`config.mk`:
```
export PLATFORM = ihp-sg13g2
export DESIGN_NAME = act_packer
export DESIGN_NICKNAME = d
export VERILOG_FILES = /design/src/rtl/act_packer.sv
export SDC_FILE = /design/constraint.sdc
export NUM_CORES = 1
export LEC_CHECK = 0
export ABC_AREA = 1
export BUFFER_PORTS_ARGS = -buffer_cell sg13g2_buf_2
export CAP_MARGIN = 30
export CORE_ASPECT_RATIO = 1.4
export CORE_MARGIN = 35
export CORE_UTILIZATION = 56
export DETAILED_ROUTE_END_ITERATION = 10
export GPL_TIMING_DRIVEN = 0
export HOLD_SLACK_MARGIN = 0.05
export PLACE_DENSITY = 0.88
export SETUP_SLACK_MARGIN = 0.1
export SYNTH_ARGS = -nofsm -noshare
export SYNTH_HDL_FRONTEND = slang
export SYNTH_SLANG_ARGS = --single-unit
```
`constraint.sdc`:
```
create_clock -name clk -period 2.2 [get_ports clk]
set_input_delay 0 -clock clk [delete_from_list [all_inputs] [get_ports clk]]
set_output_delay 0 -clock clk [all_outputs]
set_load 0.005 [all_outputs]
```
`src/rtl/act_packer.sv`:
```
// Requantizes Q3.12 activation results to unsigned Q0.8 (round-half-up, saturating)
// and packs LANES results per output word with valid/ready handshakes on both sides.
module act_packer #(
    parameter int LANES = 4,
    parameter int CNT_W = 16
) (
    input  logic                 clk,
    input  logic                 rst,
    input  logic                 in_valid,
    output logic                 in_ready,
    input  logic [15:0]          in_data,
    input  logic                 in_last,
    output logic                 out_valid,
    input  logic                 out_ready,
    output logic [8*LANES-1:0]   out_data,
    output logic [LANES-1:0]     out_keep,
    output logic                 out_last,
    output logic [CNT_W-1:0]     sat_cnt
);

    localparam int IDX_W = $clog2(LANES);

    logic [IDX_W-1:0]   r_idx;
    logic [8*LANES-1:0] r_acc_data;
    logic [LANES-1:0]   r_acc_keep;
    logic               r_out_valid;
    logic [8*LANES-1:0] r_out_data;
    logic [LANES-1:0]   r_out_keep;
    logic               r_out_last;
    logic [CNT_W-1:0]   r_sat_cnt;

    logic [15:0]        w_sum;
    logic               w_ovf;
    logic               w_sat;
    logic [7:0]         w_q;
    logic               w_in_fire;
    logic               w_out_fire;
    logic               w_complete;
    logic [8*LANES-1:0] w_word_data;
    logic [LANES-1:0]   w_word_keep;
    logic               w_unused;

    // Adding half an output LSB (8 in Q3.12) before truncation gives round-half-up;
    // any carry into the integer bits means the result no longer fits in Q0.8.
    assign w_sum    = {1'b0, in_data[14:0]} + 16'd8;
    assign w_ovf    = (w_sum[15:12] != 4'd0);
    assign w_sat    = in_data[15] | w_ovf;
    assign w_q      = in_data[15] ? 8'h00 : (w_ovf ? 8'hFF : w_sum[11:4]);
    assign w_unused = &{1'b0, w_sum[3:0]};

    assign in_ready   = !rst && (!r_out_valid || out_ready);
    assign w_in_fire  = in_valid && in_ready;
    assign w_out_fire = r_out_valid && out_ready;
    assign w_complete = w_in_fire && ((r_idx == IDX_W'(LANES - 1)) || in_last);

    // Accumulator with the current beat merged into lane r_idx.
    generate
        for (genvar gi = 0; gi < LANES; gi++) begin : g_lane
            assign w_word_data[gi*8 +: 8] = (r_idx == IDX_W'(gi)) ? w_q : r_acc_data[gi*8 +: 8];
            assign w_word_keep[gi]        = (r_idx == IDX_W'(gi)) ? 1'b1 : r_acc_keep[gi];
        end
    endgenerate

    always_ff @(posedge clk) begin
        if (rst) begin
            r_idx       <= '0;
            r_acc_data  <= '0;
            r_acc_keep  <= '0;
            r_out_valid <= 1'b0;
            r_out_data  <= '0;
            r_out_keep  <= '0;
            r_out_last  <= 1'b0;
            r_sat_cnt   <= '0;
        end else begin
            if (w_complete) begin
                r_out_data  <= w_word_data;
                r_out_keep  <= w_word_keep;
                r_out_last  <= in_last;
                r_out_valid <= 1'b1;
                r_idx       <= '0;
                r_acc_data  <= '0;
                r_acc_keep  <= '0;
            end else begin
                if (w_out_fire) begin
                    r_out_valid <= 1'b0;
                end
                if (w_in_fire) begin
                    r_acc_data <= w_word_data;
                    r_acc_keep <= w_word_keep;
                    r_idx      <= r_idx + 1'b1;
                end
            end
            // Counter sticks at all-ones so a long run never reads as a low count.
            if (w_in_fire && w_sat && (r_sat_cnt != {CNT_W{1'b1}})) begin
                r_sat_cnt <= r_sat_cnt + 1'b1;
            end
        end
    end

    assign out_valid = r_out_valid;
    assign out_data  = r_out_data;
    assign out_keep  = r_out_keep;
    assign out_last  = r_out_last;
    assign sat_cnt   = r_sat_cnt;

endmodule

```
==> results_dict.tcl <==
set metrics [dict create \
    outcome "finished, violations left" \
    violations "fanout limit" \
    antenna_found_initial 0 \
    drt_pre_antenna_iters 4 \
    irDropWorstVdd_v 0.00340 \
    floorplan.io_pins 76 \
    multiplexer_share_of_the_synthesized_area_pct 0 \
    cts_buffers 17 \
    cts_root_buffer "buf_4" \
    finalCritPeriodShare_pct 87.8 \
    hold-path-endpoint "out_data[27]" \
    synth_comb_area_leader "compound AO/OA/AOI/OAI gates" \
    max_cap_viol_count 0 \
    cts_num_sinks 92 \
    clock.fmax_mhz 518 \
    switching_share_pct 16.6 \
    final_max_slew_violation_count 0 \
    yosys.area_share.simple_pct 16.9 \
    netSwitchingPower_mw 0.588 \
    power.internal_mw 2.96 \
    powerDensity_mw_per_mm2 351 \
    yosys.cell_types.count 27 \
    grt.total_usage_pct 6.77 \
    die_h_um 212 \
    routedWlPerCell_um 24.9 \
    slew_headroom_pct 86.4 \
    post_dp_hpwl_um 14200 \
    timing.hold.worst.start "in_data[7]" \
    initialDrtViolationCount 307 \
    layout-drive-gt1-share_pct 18.7 \
    n_tap_cell 0 \
    fp.dieArea_sq_mm 0.0363 \
    yosysWarnings 1 \
    wl_metal3_um 6840 \
    routed-wl-metal4_um 1110 \
    multi_input_comb_area_sq_mm 0.00303 \
    ant_nets 0 \
    layout.area.seq_sq_mm 0.00451 \
    vias 4064 \
    synthesized_instance_count 500 \
    place.port_buffers 71 \
    fanout_violations 1 \
    worst_clock_skew_ns 0.00606 \
    r2r_setup_slack_ns 0.27 \
    clk_pin_slew_worst_paths_ns 0.04 \
    worstHoldPathType "in -> reg" \
    timing.setup.tns_ns 0 \
    post_synth.cell_area_avg_sq_um 16.1 \
    die_w_um 171 \
    htree_levels 4 \
    synth_flop_cell "dfrbpq_1" \
    worstSkewPairLatency_ns 0.34 \
    p_clk_share_pct 27.0 \
    rsz_0062_raised_after_global_routing "false" \
    number_of_cells_traversed_by_the_worst_register_to_register_path 14 \
    critPathMaxFanout 8 \
    power.sequential.fraction_pct 66.0 \
    fin_crit_ns 1.93 \
    report.final.hold_viol_count 0 \
    post_synth_instance_area_sq_mm 0.00805 \
    post_drt_via_cell_ratio 5.62 \
    p_comb_share_pct 7.0 \
    reg2reg_to "sat_cnt[8]" \
    critical_path_start_type "register" \
    areaGrowthSynthToFinish_pct 25.9 \
    hold_depth 5 \
    initial_util_pct 58.7 \
    final_net_count 742 \
    worst-endpoint-arrival_ns 2.16 \
    wl_metal2_um 10000 \
    synth_seq_area_share_pct 56.0 \
    tightestPinTransition_ns 0.340 \
    critical_path_class "reg -> reg" \
    leak_nw 285 \
    yosys.area_share.xor_xnor_pct 2.89 \
    filler_cell_count 611 \
    tritoncts_clock_tree "done" \
    grt_pass1_wl_um 27400 \
    detail_route.wirelength_um 18000 \
    fin_total_pwr_mw 3.55 \
    cp_endpoint_kind "register" \
    crit_required_ns 2.43 \
    detail_route.drc_violations 0 \
    overflow 0 \
    design.core.area_sq_mm 0.0137 \
    grt_max_degree 17 \
    yosys_register_bits 92 \
    grt_pass1_vias 3970 \
    floorplan.rows 36 \
    synth_compound_gate_area_share_pct 17.8 \
    num_antenna_cells 0 \
    finalSetupViolations 0 \
    routabilityCongestion 0.531 \
    clockBufferDepth 2 \
    crit-reg2reg-launch "sat_cnt[0]" \
]
## metal layers
metal	share of wire, %	vias to the layer above	track usage, %
Metal5	0.27	-	0
Metal2	56	1814	18.2
Metal4	6.1	7	0.388
Metal1	-	2058	-
Metal3	38	185	9.40
## per-stage QoR
step | setup slack [ns] | hold slack (ns) | utilization (%) | area (sq um) | std cells
2_1_floorplan | 0.587 | 0.101 | - | 8710 | 591
3_3_place_gp | 0.334 | 0.209 | 68.2 | 9350 | 662
3_5_place_dp | 0.0741 | 0.129 | 69.6 | 9540 | 688
4_1_cts | 0.112 | 0.0501 | 73.3 | 10100 | 716
5_1_grt | 0.106 | 0.0601 | 73.8 | 10100 | 723
6_report | 0.268 | 0.0593 | 73.8 | 10100 | 723
## registers in the layout, indices dropped and copies added, names as in the netlist
register / cells
r_acc_data: 32
out_valid: 1
sat_cnt: 16
r_acc_keep: 4
out_last: 1
out_data: 32
out_keep: 4
r_idx: 2
## synth_stat cells (3+ instances only)
library cell   n  area share (%)
o21ai_1       86             9.7
dfrbpq_1      92              56
nor3_2         3            0.61
nor2_1        40             3.6
xnor2_1       14             2.5
nor2b_1        4            0.45
nand2_2        9             1.2
nand2_1       67             6.0
nand3_1       17             1.9
buf_1         20             1.8
a21oi_1       51             5.7
nor2_2        15             2.0
inv_1         50             3.4
a21o_1         9             1.4
a21oi_2        5            0.90
## kinds of logic after synthesis
kind of cell    Yosys count
compound gates          151
xor+xnor                 16
buf+inv                  77
flops                    92
other cells               1
simple gates            163
## worst max-delay path by stage
stage / startpoint / endpoint / slack (ns)
floorplan: sat_cnt[0] / sat_cnt[9] / 0.59
global placement: sat_cnt[0] / sat_cnt[6] / 0.33
detailed placement: sat_cnt[0] / sat_cnt[7] / 0.07
CTS: sat_cnt[0] / sat_cnt[7] / 0.11
global route: sat_cnt[0] / sat_cnt[7] / 0.11
finish: sat_cnt[0] / sat_cnt[8] / 0.27
## final cells by class
cell class	count	area share (%)
buffer	25	2.13
clock buffer	17	3.87
clock inverter	4	0.215
inverter	52	2.94
multi-input combinational	330	29.9
sequential	92	44.5
tie	92	6.59
timing repair buffer	111	9.84
## critical path: stages (launching register included)
cell and delay (ns):
dfrbpq_2 0.22, nand2_2 0.09, nor3_2 0.17, nand4_1 0.14, buf_2 0.11, nor3_2 0.14
nand4_1 0.19, nor3_2 0.15, nand3_1 0.10, buf_4 0.12, nand2_2 0.09, inv_8 0.04
buf_2 0.14, nor2_2 0.08, nor2_2 0.04
## power by group through the flow
| stage | clock, mW | sequential, mW | combinational (mW) |
|---|---|---|---|
| final | 0.959 | 2.35 | 0.249 |
| after CTS | 0.979 | 2.34 | 0.245 |
| after detailed placement | 0 | 2.37 | 0.235 |
| after global placement | 0 | 2.37 | 0.215 |
| after global routing | 1.03 | 2.35 | 0.279 |
| after floorplan | 0 | 2.36 | 0.140 |
## cells in the final DEF (no fill, tap or decap), types with 17 or more instances in the layout
master | netlist | routed
a21oi_1 | 51 | 51
buf_1 | 20 | 50
buf_2 | 2 | 77
buf_8 | 1 | 17
dfrbpq_1 | 92 | 90
inv_1 | 50 | 54
nand2_1 | 67 | 65
nand3_1 | 17 | 17
nor2_1 | 40 | 40
o21ai_1 | 86 | 86
tiehi | 1 | 92
## timing repair
action | in CTS | in global routing
hold buffers | 6 | 0
pin swaps | 1 | 5
setup buffers | 1 | 7
endpoints found under the setup margin | 8 | 43
hold endpoints to repair | 17 | 0
resized for setup | 0 | 7
(Power assumes the default switching activity.)
